==> src/rtl/memwb_stage.sv <==
// Memory and writeback pipeline stages: the M register, a req/ack data-memory
// handshake with store lane formatting and load extension, and the W register feeding decode.
module memwb_stage #(
   parameter int unsigned DATA_WIDTH = 32
) (
   input  logic                  clk,
   input  logic                  rst,
   input  logic                  ValidE,
   input  logic                  RegWriteE,
   input  logic                  MemWriteE,
   input  logic [1:0]            ResultSrcE,
   input  logic [4:0]            RdE,
   input  logic [2:0]            funct3E,
   input  logic [DATA_WIDTH-1:0] ALUResultE,
   input  logic [DATA_WIDTH-1:0] WriteDataE,
   input  logic [DATA_WIDTH-1:0] PCPlus4E,
   output logic                  StallM,
   output logic                  DMemReq,
   output logic                  DMemWe,
   output logic [DATA_WIDTH-1:0] DMemAddr,
   output logic [DATA_WIDTH-1:0] DMemWData,
   output logic [3:0]            DMemByteEn,
   input  logic [DATA_WIDTH-1:0] DMemRData,
   input  logic                  DMemAck,
   output logic                  RegWriteW,
   output logic [4:0]            RdW,
   output logic [DATA_WIDTH-1:0] ResultW,
   output logic                  MisalignW
);

   typedef enum logic {IDLE, WAIT} state_t;
   state_t state, state_next;

   logic                  ValidM, RegWriteM, MemWriteM;
   logic [1:0]            ResultSrcM;
   logic [4:0]            RdM;
   logic [2:0]            funct3M;
   logic [DATA_WIDTH-1:0] ALUResultM, WriteDataM, PCPlus4M;

   logic                  RegWriteWr;
   logic [1:0]            ResultSrcW;
   logic [DATA_WIDTH-1:0] ALUResultW, LoadDataW, PCPlus4W;

   logic                  memop_m, misalign_m;
   logic [1:0]            addr_lo;
   logic [7:0]            ld_byte;
   logic [15:0]           ld_half;
   logic [DATA_WIDTH-1:0] load_data;

   // M register: a bubble clears every enable so nothing downstream fires
   always_ff @(posedge clk or posedge rst) begin
      if (rst) begin
         ValidM     <= 1'b0;
         RegWriteM  <= 1'b0;
         MemWriteM  <= 1'b0;
         ResultSrcM <= '0;
         RdM        <= '0;
         funct3M    <= '0;
         ALUResultM <= '0;
         WriteDataM <= '0;
         PCPlus4M   <= '0;
      end else if (!StallM) begin
         ValidM     <= ValidE;
         RegWriteM  <= ValidE & RegWriteE;
         MemWriteM  <= ValidE & MemWriteE;
         ResultSrcM <= ResultSrcE;
         RdM        <= RdE;
         funct3M    <= funct3E;
         ALUResultM <= ALUResultE;
         WriteDataM <= WriteDataE;
         PCPlus4M   <= PCPlus4E;
      end
   end

   assign addr_lo    = ALUResultM[1:0];
   assign memop_m    = ValidM & (MemWriteM | (ResultSrcM == 2'b01));
   assign misalign_m = ((funct3M[1:0] == 2'b01) & addr_lo[0]) |
                       ((funct3M[1:0] == 2'b10) & (addr_lo != 2'b00));

   assign DMemReq  = memop_m & ~misalign_m & ((state == IDLE) | (state == WAIT));
   assign StallM   = DMemReq & ~DMemAck;
   assign DMemWe   = DMemReq & MemWriteM;
   assign DMemAddr = {ALUResultM[31:2], 2'b00};

   always_ff @(posedge clk or posedge rst) begin
      if (rst) state <= IDLE;
      else     state <= state_next;
   end

   always_comb begin
      state_next = state;
      case (state)
         IDLE: if (DMemReq && !DMemAck) state_next = WAIT;
         WAIT: if (DMemReq && DMemAck)  state_next = IDLE;
         default: state_next = IDLE;
      endcase
   end

   always_comb begin
      DMemWData  = '0;
      DMemByteEn = 4'b0000;
      case (funct3M[1:0])
         2'b00: begin
            DMemWData  = {4{WriteDataM[7:0]}};
            DMemByteEn = 4'b0001 << addr_lo;
         end
         2'b01: begin
            DMemWData  = {2{WriteDataM[15:0]}};
            DMemByteEn = addr_lo[1] ? 4'b1100 : 4'b0011;
         end
         default: begin
            DMemWData  = WriteDataM;
            DMemByteEn = 4'b1111;
         end
      endcase
      if (!DMemWe) DMemByteEn = 4'b0000;
   end

   always_comb begin
      ld_byte   = '0;
      load_data = DMemRData;
      case (addr_lo)
         2'b00: ld_byte = DMemRData[7:0];
         2'b01: ld_byte = DMemRData[15:8];
         2'b10: ld_byte = DMemRData[23:16];
         default: ld_byte = DMemRData[31:24];
      endcase
      ld_half = addr_lo[1] ? DMemRData[31:16] : DMemRData[15:0];
      case (funct3M)
         3'b000: load_data = {{24{ld_byte[7]}}, ld_byte};
         3'b001: load_data = {{16{ld_half[15]}}, ld_half};
         3'b100: load_data = {24'h0, ld_byte};
         3'b101: load_data = {16'h0, ld_half};
         default: load_data = DMemRData;
      endcase
   end

   // A stalled M loads a bubble into W so each instruction writes back once
   always_ff @(posedge clk or posedge rst) begin
      if (rst) begin
         RegWriteWr <= 1'b0;
         MisalignW  <= 1'b0;
         RdW        <= '0;
         ResultSrcW <= '0;
         ALUResultW <= '0;
         LoadDataW  <= '0;
         PCPlus4W   <= '0;
      end else if (StallM) begin
         RegWriteWr <= 1'b0;
         MisalignW  <= 1'b0;
         RdW        <= '0;
         ResultSrcW <= '0;
         ALUResultW <= '0;
         LoadDataW  <= '0;
         PCPlus4W   <= '0;
      end else begin
         RegWriteWr <= RegWriteM & ~(memop_m & misalign_m);
         MisalignW  <= memop_m & misalign_m;
         RdW        <= RdM;
         ResultSrcW <= ResultSrcM;
         ALUResultW <= ALUResultM;
         LoadDataW  <= load_data;
         PCPlus4W   <= PCPlus4M;
      end
   end

   assign RegWriteW = RegWriteWr & (RdW != 5'd0);

   always_comb begin
      case (ResultSrcW)
         2'b01:   ResultW = LoadDataW;
         2'b10:   ResultW = PCPlus4W;
         default: ResultW = ALUResultW;
      endcase
   end

endmodule
==> config.mk <==
export PLATFORM = asap7
export DESIGN_NAME = memwb_stage
export DESIGN_NICKNAME = d
export VERILOG_FILES = /design/src/rtl/memwb_stage.sv
export SDC_FILE = /design/constraint.sdc
export NUM_CORES = 1
export LEC_CHECK = 0
export BUFFER_PORTS_ARGS = -buffer_cell BUFx4_ASAP7_75t_R
export CAP_MARGIN = 20
export CORE_MARGIN = 1.2
export CORE_UTILIZATION = 46
export CORNER = BC
export CTS_CLUSTER_SIZE = 14
export DETAILED_ROUTE_END_ITERATION = 10
export PLACE_DENSITY = 0.67
export SKIP_LAST_GASP = 1
export SYNTH_ARGS = -nofsm -noshare
export SYNTH_HDL_FRONTEND = slang
export SYNTH_SLANG_ARGS = --single-unit
==> constraint.sdc <==
# times in ps, capacitances in fF
create_clock -name clk -period 633 [get_ports clk]
set_input_delay 126.6 -clock clk [delete_from_list [all_inputs] [get_ports clk]]
set_output_delay 126.6 -clock clk [all_outputs]
set_load 1 [all_outputs]
Word-level counts from Yosys, hierarchy flattened
Index checks and enable logic that the tools add are counted.

storage, ports and cells
  register bits = 214
  bits of input ports = 144
  word-level logic and storage cells = 63

operators by class
  equal/unequal tests = 10
  shift operators = 1
  mux-type cells = 15
  bitwise logic cells = 16
  reduce and logical (&&, ||, !) cells = 5

operator list
  operator                                          number
  one-hot mux 32 bit (2 select lines)               2
  one-hot mux 32 bit (4 select lines)               1
  two-way mux 32 bit                                3
  one-hot mux 8 bit (3 select lines)                1
  two-way mux 16 bit                                1
  bitwise AND 1 bit                                 11
  == test 2 x 1 -> 1 bit (second input constant)    4
  two-way mux 4 bit                                 2
  one-hot mux 4 bit (2 select lines)                1
  == test 2 bit (second input constant)             3
  == test 3 bit (second input constant)             2
  two-way mux 5 bit                                 1
  nonzero test 5 bit                                1
  logical NOT 2 bit                                 2
  << shifter 1 x 2 -> 4 bit (first input constant)  1
  == test 3 x 1 -> 1 bit (second input constant)    1
  logical NOT 3 bit                                 1
  NOT 1 bit                                         3
  two-way mux 1 bit                                 2
  two-way mux 2 bit                                 1
  bitwise OR 1 bit                                  2
  nonzero test 2 bit                                1

Depth between registers and ports, before layout
Gate-level depths: netlist of run 1.

  depth after elaboration = 7
  depth in mapped cells = 8

Least setup slack after synthesis of run 1
OpenSTA, ideal clock, no wires.

  path type = input port to output port
  from = input port DMemAck
  to = output port StallM
  data arrival time = 189.2 ps
  data required time = 506.4 ps
  setup slack = 317.2 ps
  stages = 4
  buffers on the path = 1
  path through = NOR3x1 > NAND2x1 > BUFx2 > INVx1

on the way
  cells in the longest elaborated chain, start to end = 2

RTL lines
  what                line  source
  start: declaration  24    input logic DMemAck,
  NOT 1 bit           81    assign StallM = DMemReq & ~DMemAck;
  bitwise AND 1 bit   81
  end: declaration    17    output logic StallM,

Every way passes these cells.

Worst setup path in the final report of run 1
  from = register ResultSrcW[0]
  to = output port ResultW[30]

on the way
  cells in the longest elaborated chain, start to end = 2

RTL lines
  what                                                     line  source
  start: declaration                                       41    logic [1:0] ResultSrcW;
  start signal: assignment                                 160   ResultSrcW <= ResultSrcM;
  == test 2 bit or == test 2 x 1 -> 1 bit (tied branches)  170   case (ResultSrcW)
  one-hot mux 32 bit (2 select lines) (*)                  170
  end: declaration                                         27    output logic [DATA_WIDTH-1:0] ResultW,

Every way passes the cells marked *; elsewhere a longest branch is shown, timed or not.

==> run_results.csv, run 1 <==
group,metric,value,unit
floorplan,initial_core_util,46.9,%
clock_tree,buffer_type_at_the_clock_tree_root,"BUFx4_ASAP7_75t_R",
placed_design,port_bufs,251,
grt,total_global_routing_track_utilization,10.3,%
grt,gr-total-overflow,0,
yosys,dominantRegCellSynth,"DFFASRHQNx1_ASAP7_75t_R",
sta,final.hold.worst_slack,39.5,ps
pwr,irDropWorstVdd,1890,uV
route,total_iterations_of_the_first_detailed_routing_run,4,
floorplan,dieArea,433,sq um
final_layout,antenna_cells,0,
final_layout,synthToLayoutAreaGrowth,24.1,%
clock_tree,cts.htree.levels,1,
floorplan,die_h,20.8,um
clock_tree,clk_pin_slew_worst_paths,12,ps
yosys,yosys_warnings,1,
worst_setup_path,startpoint_type,"flip-flop",
floorplan,top_level_ports,254,
worst_hold_path,hold_path_class,"flip-flop to flip-flop",
route,drt.antenna.violating_nets,0,
final_layout,drive_gt1_share,33.4,%
placed_design,detailed_place.area,187,sq um
clock_tree,clk_path_buf_depth,3,
route,vias_per_cell,6.76,
pwr,power.switching,0.388,mW
sta,hold_viol_final,0,
worst_setup_path,timing.critical_path.required,506,ps
yosys,synth_seq_cells,214,
placed_design,detailed_place_hpwl,2.64,mm
pwr,internal_power,0.935,mW
floorplan,floorplan.die.width,20.8,um
pwr,p_seq_share,38.9,%
yosys,synth.distinct_cells,27,
yosys,postSynthCellCount,1126,
pwr,fraction_of_power_spent_switching_nets,29.3,%
final_layout,layout_commonest_cell,"BUFx4_ASAP7_75t_R",
route,drc,0,
floorplan,std_cell_rows,67,
floorplan,core_region_area,332,sq um
sta,slew_viol_final,0,
outcome,outcome,"finished clean",
run,timing.max_cap.violations,0,
final_layout,postLayoutCellArea,193,sq um
sta,finalSetupViolations,0,
grt,grt_start_max_net_pins,139,
final_layout,final_cell_mix,"BUFx4_ASAP7_75t_R (254), DFFASRHQNx1_ASAP7_75t_R (214), TIEHIx1_ASAP7_75t_R (214)",
placed_design,gp_routability_congestion,0.577,
worst_setup_path,critical_path.endpoint_type,"output port",
yosys,avg_synthesized_cell_area,0.138,sq um
clock_tree,clock-sinks,214,
sta,tightest_slew,289,ps
grt,wire_length_of_the_first_global_routing_pass,5.70,mm
sta,clock.fmax,1.82,GHz
sta,unrepaired_setup_endpoints_after_global_routing,"false",
pwr,power.share.combinational,29.9,%
yosys,portion_of_the_post_synthesis_area_used_by_sequential_elements,52.1,%
sta,fin_tns_setup,0,ps
worst_setup_path,cp_data_arrival_time,423,ps
worst_setup_path,worstPathMaxFanout,33,
clock_tree,clkLatencyLatePin,71,ps
route,dr_total_vias,11200,
pwr,leakagePower,93.8,nW
pwr,power-per-cell-area,6840,nW/um^2
route,first_drt_iteration_drcs,311,
route,final_routed_wire_length_divided_by_cell_count,2.27,um
sta,clock_skew,4.29,ps
clock_tree,tritoncts,"done",
route,routed_wl,3.76,mm
clock_tree,cts_post_setup_buffers_inserted,0,
clock_tree,post_cts.resized_instances,0,
final_layout,num-nets-final,1651,
sta,final_min_period_over_clock_period,86.8,%
yosys,post_synth_instance_area,156,sq um
sta,timing.final.crit_period,550,ps
worst_setup_path,setup_cp_type,"flip-flop to output port",
sta,relSlewSlack,9.73,%
clock_tree,num_cts_buffers,25,
pwr,p_clk_share,31.2,%
clock_tree,cts_hold_repair_buffers,0,
yosys,synth_async_sr_flop_share,100,%
grt,first_global_vias,10300,
synth_stat cells (3+ instances only):
cell                     number  area (sq um)
AO21x1_ASAP7_75t_R          193          16.9
OA21x2_ASAP7_75t_R           48          4.90
AO22x1_ASAP7_75t_R            7         0.919
BUFx2_ASAP7_75t_R           122          8.89
OR3x1_ASAP7_75t_R             6         0.525
OA211x2_ASAP7_75t_R          48          5.60
OA22x2_ASAP7_75t_R            3         0.437
AND3x1_ASAP7_75t_R          115          10.1
OR2x2_ASAP7_75t_R             8         0.700
INVx1_ASAP7_75t_R           150          6.56
AOI21x1_ASAP7_75t_R           5         0.583
NAND2x1_ASAP7_75t_R          64          5.60
AND2x2_ASAP7_75t_R           89          7.79
DFFASRHQNx1_ASAP7_75t_R     214          81.1
NOR2x1_ASAP7_75t_R           37          3.24
per-stage QoR:
| stage | setup slack, ps | cells | total power, mW | util, % |
|---|---|---|---|---|
| 3_3_place_gp | 177 | 1613 | 0.916 | 56.3 |
| 3_5_place_dp | 171 | 1613 | 0.918 | 56.3 |
| 2_1_floorplan | 101 | 1340 | 0.804 | - |
| 6_report | 83.4 | 1656 | 1.32 | 58.2 |
| 4_1_cts | 92.7 | 1655 | 1.33 | 58.1 |
| 5_1_grt | 69.5 | 1656 | 1.37 | 58.2 |
worst paths after layout:
| check | from | to | slack [ps] | cells after the start |
|---|---|---|---|---|
| worst min-delay path | RegWriteM | RegWriteM | 40 | 1 |
| worst max register to register | ALUResultM[1] | PCPlus4W[26] | 207 | 6 |
| worst max-delay path | ResultSrcW[0] | ResultW[30] | 83 | 4 |
| min in group asynchronous | rst | ALUResultM[24] | 66 | 2 |
| max in group asynchronous | rst | ResultSrcM[1] | 435 | 4 |
| worst min register to register | RegWriteM | RegWriteM | 40 | 1 |
flip-flops by register name (all words and copies together), names as in the netlist, 2 cells and up:
name        count
PCPlus4M       32
RdW             5
PCPlus4W       32
ResultSrcW      2
RdM             5
LoadDataW      32
ALUResultW     32
ResultSrcM      2
WriteDataM     32
ALUResultM     32
funct3M         3
worst max-delay path, cell delays in order, from the launching register on:
cell and delay (ps):
DFFASRHQNx1_ASAP7_75t_R 118, INVx1_ASAP7_75t_R 107, OA211x2_ASAP7_75t_R 68, AO21x1_ASAP7_75t_R 17, BUFx4_ASAP7_75t_R 19
area by class of cell:
| type | count | area, sq um |
|---|---|---|
| Clock buffer | 40 | 5.92 |
| Clock inverter | 2 | 0.175 |
| Fill cell | 1838 | 139 |
| Inverter | 150 | 6.59 |
| Multi-Input combinational cell | 635 | 58.9 |
| Sequential cell | 214 | 81.1 |
| Tap cell | 134 | 3.91 |
| Tie cell | 216 | 9.45 |
| Timing Repair Buffer | 265 | 27.3 |
power by group through the flow:
stage,Combinational [mW],Sequential (mW),Clock (mW)
6_report,0.396,0.515,0.412
2_1_floorplan,0.284,0.520,0
5_1_grt,0.415,0.518,0.433
3_3_place_gp,0.393,0.523,0
4_1_cts,0.395,0.516,0.417
3_5_place_dp,0.394,0.524,0
logic make-up (layout without fill, tap and decap cells):
family / Yosys count / count (layout) / share of synthesized area, %
DFF: 214 / 214 / 52.1
buffers and inverters: 275 / 457 / 10.2
other: 2 / 216 / 0.0561
AOI/OAI and AO/OA: 310 / 310 / 19.3
and+or+nand+nor: 325 / 325 / 18.4
layer usage:
| layer | vias to the layer above | GRT usage [%] | wire (um) |
|---|---|---|---|
| M7 | - | 0 | 0 |
| M6 | 0 | 0 | 0 |
| M5 | 0 | 4.25 | 249 |
| M4 | 183 | 4.26 | 441 |
| M3 | 702 | 19.1 | 1710 |
| M2 | 6146 | 23.6 | 1360 |
| M1 | 4162 | - | - |
Note: power is estimated with default switching activity, not from simulation.
==> run 2: changes to the inputs <==
--- a/config.mk
+++ b/config.mk
@@ -5,8 +5,7 @@
 export SDC_FILE = /design/constraint.sdc
 export NUM_CORES = 1
 export LEC_CHECK = 0
-export BUFFER_PORTS_ARGS = -buffer_cell BUFx4_ASAP7_75t_R
-export CAP_MARGIN = 20
+export BUFFER_PORTS_ARGS = -buffer_cell BUFx2_ASAP7_75t_R
 export CORE_MARGIN = 1.2
 export CORE_UTILIZATION = 46
 export CORNER = BC
==> constraint.sdc (replaced) <==
# times in ps, capacitances in fF
create_clock -name clk -period 633 [get_ports clk]
set_input_delay 31.65 -clock clk [delete_from_list [all_inputs] [get_ports clk]]
set_output_delay 31.65 -clock clk [all_outputs]
set_load 1 [all_outputs]
==> run 2 against run 1 <==
Effect of this change:
- utilization is 6.8 points higher
- final cell count grew 24%
- first-iteration DRC count up 2.3%
- worst hold slack worse by 35 ps
- sequential cell count is the same
- sequential share of layout area decreased by 4.4 points
- critical path depth rose by 2
- total power increased by 8.4%
==> run_results.csv, run 2 (synthesized netlist as in run 1, its figures left out) <==
group,metric,value,unit
clock_tree,num_cts_buffers,26,
grt,first_global_vias,11900,
sta,relSlewSlack,2.43,%
worst_setup_path,critical_path.endpoint_type,"flip-flop",
pwr,power-per-cell-area,6640,nW/um^2
grt,grt_start_max_net_pins,132,
clock_tree,clock-sinks,214,
worst_setup_path,reg2reg_depth,6,
worst_setup_path,critical_path.n_buffers_inverters,2,
route,first_drt_iteration_drcs,318,
worst_setup_path,crit_chain,"INVx1 -> NAND2x1 -> OA22x2 -> NAND2x2 -> BUFx6f -> OA211x2",
floorplan,top_level_ports,254,
final_layout,seq_area,81.1,sq um
final_layout,drive_gt1_share,47.1,%
route,final_routed_wire_length_divided_by_cell_count,1.92,um
run,timing.max_cap.violations,0,
placed_design,detailed_place.area,179,sq um
final_layout,num-nets-final,2042,
pwr,leakagePower,104,nW
floorplan,dieArea,433,sq um
clock_tree,post_cts.resized_instances,0,
worst_setup_path,cp_data_arrival_time,561,ps
sta,final_min_period_over_clock_period,78.6,%
final_layout,layoutNonFillerInstCount,2052,
sta,clock.fmax,2.01,GHz
floorplan,floorplan.die.width,20.8,um
final_layout,synthToLayoutAreaGrowth,38.7,%
sta,worst_slack,135,ps
worst_setup_path,timing.critical_path.required,696,ps
floorplan,initial_core_util,46.9,%
worst_setup_path,startpoint_type,"flip-flop",
grt,gr-total-overflow,0,
placed_design,placement.setup.worst_slack,236,ps
route,drc,0,
worst_setup_path,cpLargestDelayFamily,"compound AO/OA/AOI/OAI gates",
grt,total_global_routing_track_utilization,10.8,%
floorplan,die_h,20.8,um
worst_hold_path,hold_path_class,"input pin to flip-flop",
grt,wire_length_of_the_first_global_routing_pass,6.08,mm
sta,clock_skew,4.96,ps
clock_tree,buffer_type_at_the_clock_tree_root,"BUFx4_ASAP7_75t_R",
sta,timing.final.crit_period,498,ps
clock_tree,clk_pin_slew_worst_paths,12,ps
route,vias_per_cell,6.36,
pwr,fin_total_pwr,1.43,mW
clock_tree,clk_path_buf_depth,3,
sta,finalSetupViolations,0,
clock_tree,tritoncts,"done",
worst_setup_path,logic_depth_of_the_worst_setup_path_including_buffers,6,
route,total_iterations_of_the_first_detailed_routing_run,4,
worst_setup_path,worstPathMaxFanout,104,
final_layout,final_cell_mix,"BUFx2_ASAP7_75t_R (652), DFFASRHQNx1_ASAP7_75t_R (214), TIEHIx1_ASAP7_75t_R (214)",
floorplan,std_cell_rows,67,
placed_design,place_inst,1610,
final_layout,antenna_cells,0,
worst_hold_path,holdPathStages,4,
pwr,irDropWorstVdd,1760,uV
outcome,outcome,"finished clean",
sta,tightest_slew,312,ps
sta,fin_tns_setup,0,ps
sta,hold_viol_final,0,
final_layout,area_taken_by_multi_input_logic_gates,58.9,sq um
worst_setup_path,setup_cp_type,"flip-flop to flip-flop",
sta,unrepaired_setup_endpoints_after_global_routing,"false",
route,dr_total_vias,13100,
placed_design,port_bufs,251,
placed_design,detailed_place_hpwl,2.50,mm
sta,slew_viol_final,0,
clock_tree,cts.htree.levels,1,
worst_setup_path,critPathSlowestCell,"DFFASRHQNx1_ASAP7_75t_R",
worst_setup_path,cpPeakStageDelay,112,ps
route,routed_wl,3.95,mm
final_layout,nFillCells,1739,
clock_tree,clkLatencyLatePin,72,ps
final_layout,layout_commonest_cell,"BUFx2_ASAP7_75t_R",
final_layout,postLayoutCellArea,216,sq um
placed_design,gp_routability_congestion,0.555,
floorplan,core_region_area,332,sq um
route,drt.antenna.violating_nets,0,
[run 2: changes by cell type in the layout (fill, tap and decap cells not counted), sizes merged]
cell	previous run	this run
BUF	305	703
INV	152	150
[run 2: power by group]
part / switching [mW] / internal, mW / leakage (nW)
Clock: 0.185 / 0.307 / 6.59
Sequential: 0.0353 / 0.482 / 25.1
Combinational: 0.193 / 0.232 / 72.6
[run 2: cell type report]
class                      count  area share (%)
sequential                   214            37.5
multi-input combinational    635            27.3
timing repair buffer         655            22.4
tie                          216            4.37
clock buffer                  48            3.54
inverter                     150            3.05
tap                          134            1.81
[run 2: what timing repair did]
action,CTS,global route
hold buffers,333,60
setup buffers,0,0
hold endpoints to repair,170,32
[run 2: final timing paths]
| path | to | slack [ps] | startpoint |
|---|---|---|---|
| hold reg to reg | RegWriteM | 41 | RegWriteM |
| max in group asynchronous | PCPlus4W[31] | 518 | rst |
| hold / removal | LoadDataW[25] | 4 | DMemRData[25] |
| setup reg to reg | LoadDataW[3] | 135 | funct3M[0] |
| setup / recovery | LoadDataW[3] | 135 | funct3M[0] |
| min in group asynchronous | LoadDataW[29] | 14 | rst |
[run 2: tightest hold or removal path: cells and delay by family]
kind | cells | cell delay, ps
buf+inv | 2 | 26
simple gates | 1 | 15
compound gates | 1 | 16
[run 2: routing by layer]
metal	vias up	wire length, um	global-route usage (%)	part of all wire (%)
M1	4949	-	-	-
M2	7016	1340	23.5	34
M3	926	1940	21.8	49
M4	163	473	4.03	12
M5	0	191	3.49	4.8
M6	0	0	0	0
M7	-	0	0	0
[run 2: metrics by stage]
step                hold WS, ps  util, %
finish                     4.12     65.0
detailed placement         40.6     54.0
floorplan                  33.0        -
CTS                       -15.0     63.6
global route             -0.195     65.0
global placement           39.3     54.0
==> run 3: changes to the inputs <==
--- a/config.mk
+++ b/config.mk
@@ -5,13 +5,14 @@
 export SDC_FILE = /design/constraint.sdc
 export NUM_CORES = 1
 export LEC_CHECK = 0
+export ABC_AREA = 1
 export BUFFER_PORTS_ARGS = -buffer_cell BUFx2_ASAP7_75t_R
 export CORE_MARGIN = 1.2
 export CORE_UTILIZATION = 46
 export CORNER = BC
 export CTS_CLUSTER_SIZE = 14
 export DETAILED_ROUTE_END_ITERATION = 10
-export PLACE_DENSITY = 0.67
+export PLACE_DENSITY = 0.66
 export SKIP_LAST_GASP = 1
 export SYNTH_ARGS = -nofsm -noshare
 export SYNTH_HDL_FRONTEND = slang
==> constraint.sdc (replaced) <==
# times in ps, capacitances in fF
create_clock -name clk -period 480 [get_ports clk]
set_input_delay 24 -clock clk [delete_from_list [all_inputs] [get_ports clk]]
set_output_delay 24 -clock clk [all_outputs]
set_load 1 [all_outputs]
==> run 3 against run 2 <==
Effect of this change:
- via count up 11%
- combinational power up 48%
- worst setup slack worse by 55 ps
- total power up 34%
- utilization up 0.11 points
- die area up 12%
- worst hold slack worse by 2.3 ps
- clock power up 23%
- wire length up 16%
- critical path type is now flip-flop to output port
- clock-buffer cell count down 6
- non-clock buffer count up 163
==> run_results.csv, run 3 <==
group,metric,value,unit
outcome,outcome,"finished clean",
placed_design,port_bufs,251,
sta,slew_viol_final,0,
clock_tree,cts.htree.levels,1,
route,drt.antenna.violating_nets,0,
floorplan,core_region_area,380,sq um
placed_design,gp_routability_congestion,0.562,
sta,fin_tns_setup,0,ps
yosys,postSynthCellCount,1234,
pwr,power-per-cell-area,7740,nW/um^2
worst_setup_path,critPathLaunch,"funct3M[0]",
grt,gr-total-overflow,0,
route,drc,0,
grt,total_global_routing_track_utilization,11.1,%
floorplan,top_level_ports,254,
worst_setup_path,timing.critical_path.required,456,ps
final_layout,layout_commonest_cell,"BUFx2_ASAP7_75t_R",
final_layout,drive_gt1_share,40.8,%
sta,clock.fmax,2.50,GHz
yosys,synth.distinct_cells,28,
pwr,irDropWorstVdd,2770,uV
floorplan,dieArea,484,sq um
sta,final_min_period_over_clock_period,83.4,%
yosys,yosysTopAreaCell,"DFFASRHQNx1_ASAP7_75t_R",
grt,first_global_vias,13000,
sta,timing.final.crit_period,400,ps
clock_tree,cts_post_setup_buffers_inserted,0,
worst_setup_path,cp_data_arrival_time,376,ps
yosys,synth.cells.most_frequent,"INVx1_ASAP7_75t_R (225), DFFASRHQNx1_ASAP7_75t_R (214), NAND2x1_ASAP7_75t_R (150)",
yosys,avg_synthesized_cell_area,0.143,sq um
clock_tree,clock-sinks,214,
final_layout,num-nets-final,2312,
worst_setup_path,cpPeakStageDelay,87,ps
clock_tree,num_cts_buffers,25,
worst_hold_path,hold_path_class,"input pin to flip-flop",
final_layout,layoutNonFillerInstCount,2328,
sta,worst_slack,79.8,ps
sta,clock_skew,6.18,ps
floorplan,die_h,22.0,um
final_layout,seq_area,81.1,sq um
sta,relSlewSlack,20.1,%
clock_tree,clkLatencyLatePin,73,ps
floorplan,initial_core_util,46.5,%
yosys,synth_seq_cells,214,
clock_tree,clk_path_buf_depth,3,
route,dr_total_vias,14500,
clock_tree,post_cts.resized_instances,0,
yosys,dominantRegCellSynth,"DFFASRHQNx1_ASAP7_75t_R",
floorplan,std_cell_rows,72,
worst_setup_path,critical_path.endpoint_type,"output port",
final_layout,synthToLayoutAreaGrowth,40.1,%
final_layout,finish.utilization,65.2,%
clock_tree,buffer_type_at_the_clock_tree_root,"BUFx4_ASAP7_75t_R",
worst_setup_path,worstPathMaxFanout,26,
sta,final.hold.worst_slack,1.83,ps
placed_design,place_inst,1746,
pwr,p_clk_share,31.7,%
worst_setup_path,critPathSlowestCell,"DFFASRHQNx1_ASAP7_75t_R",
worst_setup_path,startpoint_type,"flip-flop",
pwr,p_seq_share,35.4,%
pwr,internal_power,1.29,mW
final_layout,postLayoutCellArea,248,sq um
final_layout,final_cell_mix,"BUFx2_ASAP7_75t_R (796), INVx1_ASAP7_75t_R (224), DFFASRHQNx1_ASAP7_75t_R (214), TIEHIx1_ASAP7_75t_R (214), NAND2x1_ASAP7_75t_R (150)",
worst_setup_path,crit_chain,"INVx3 -> NOR2x1 -> NAND2x1 -> NAND2x1 -> NOR2x2 -> NAND2x1 -> NOR2x1 -> BUFx2",
clock_tree,clk_pin_slew_worst_paths,13,ps
clock_tree,tritoncts,"done",
route,total_iterations_of_the_first_detailed_routing_run,4,
sta,unrepaired_setup_endpoints_after_global_routing,"false",
worst_setup_path,critical_path.reg2reg.startpoint,"ALUResultM[1]",
yosys,post_synth_instance_area,177,sq um
yosys,ys_top_cells_by_area,"DFFASRHQNx1_ASAP7_75t_R (46%), NAND3x1_ASAP7_75t_R (11%), OAI21x1_ASAP7_75t_R (7.9%)",
worst_setup_path,setup_cp_type,"flip-flop to output port",
pwr,power.share.combinational,32.9,%
yosys,synth_largest_type_area_fraction,45.9,%
worst_setup_path,cell_with_the_most_instances_on_the_worst_path,"NAND2x1_ASAP7_75t_R",
placed_design,detailed_place.area,201,sq um
final_layout,nFillCells,2056,
route,first_drt_iteration_drcs,324,
placed_design,placement.setup.worst_slack,159,ps
pwr,fraction_of_power_spent_switching_nets,32.8,%
sta,finalSetupViolations,0,
yosys,yosysMostFrequentCell,"INVx1_ASAP7_75t_R",
route,vias_per_cell,6.24,
yosys,yosys_warnings,1,
worst_setup_path,r2r_slack,117,ps
pwr,leakagePower,118,nW
route,routed_wl,4.58,mm
placed_design,detailed_place_hpwl,3.04,mm
sta,tightest_slew,256,ps
route,final_routed_wire_length_divided_by_cell_count,1.97,um
sta,hold_viol_final,0,
final_layout,antenna_cells,0,
run,timing.max_cap.violations,0,
final_layout,area_taken_by_multi_input_logic_gates,75.0,sq um
floorplan,floorplan.die.width,22.0,um
clock_tree,cts_hold_repair_buffers,360,
grt,wire_length_of_the_first_global_routing_pass,6.90,mm
grt,grt_start_max_net_pins,84,
yosys,portion_of_the_post_synthesis_area_used_by_sequential_elements,45.9,%
worst_hold_path,worst_hold_startpoint,"DMemRData[27]",
yosys,synth_async_sr_flop_share,100,%
pwr,power.switching,0.628,mW
pwr,fin_total_pwr,1.92,mW
run 3: cell types whose count changed in the layout (fill, tap and decap cells not counted), moves of 13 or more:
| cell | before | now |
|---|---|---|
| NAND2x1_ASAP7_75t_R | 63 | 150 |
| AND3x1_ASAP7_75t_R | 115 | 43 |
| AND2x2_ASAP7_75t_R | 89 | 4 |
| NAND3x1_ASAP7_75t_R | 0 | 118 |
| AOI21x1_ASAP7_75t_R | 5 | 34 |
| BUFx3_ASAP7_75t_R | 6 | 19 |
| AO21x1_ASAP7_75t_R | 193 | 20 |
| NOR2x1_ASAP7_75t_R | 37 | 104 |
| OA211x2_ASAP7_75t_R | 48 | 0 |
| OAI21x1_ASAP7_75t_R | 2 | 119 |
| BUFx2_ASAP7_75t_R | 652 | 796 |
| AO221x1_ASAP7_75t_R | 0 | 40 |
| INVx1_ASAP7_75t_R | 149 | 224 |
| OA21x2_ASAP7_75t_R | 48 | 2 |
run 3: worst paths after layout:
check / depth (start not counted) / endpoint
setup / recovery: 8 / DMemByteEn[3]
hold / removal: 5 / LoadDataW[27]
setup reg to reg: 11 / ALUResultM[27]
hold reg to reg: 1 / ALUResultW[16]
max in group asynchronous: 5 / ALUResultM[16]
min in group asynchronous: 4 / PCPlus4M[8]
run 3: cell families after synthesis:
group / synth area share [%]
and+or+nand+nor: 27.1
buffers and inverters: 11.8
AOI/OAI and AO/OA: 15.2
DFF: 45.9
other: 0.0495
xor gates and xnor gates: 0.0907
run 3: critical path, delay by kind of cell, from the launching register on:
family	cells	cell delay, ps
buffers and inverters	2	42
DFF	1	87
and+or+nand+nor	6	164
run 3: power by group through the flow:
stage | registers, mW | clock network, mW | logic, mW
floorplan | 0.688 | 0 | 0.389
global placement | 0.689 | 0 | 0.499
detailed placement | 0.690 | 0 | 0.500
CTS | 0.679 | 0.611 | 0.585
global route | 0.682 | 0.632 | 0.661
finish | 0.679 | 0.607 | 0.630
run 3: area by class of cell:
type                    count  share of cell area [%]
flip-flops and latches    214                    32.8
multi-input cells         661                    30.3
repair buffers            818                    24.5
inverters                 232                    4.18
tie cells                 216                    3.82
clock buffers              42                    2.73
well taps                 144                    1.70
clock inverters             1                  0.0412
run 3: layer usage:
metal,vias to the layer above,routed length [um],track usage (%)
M7,-,0,0
M6,0,0,0
M5,2,160,2.45
M4,176,524,3.38
M3,960,2350,23.4
M2,7893,1540,24.7
M1,5486,-,-
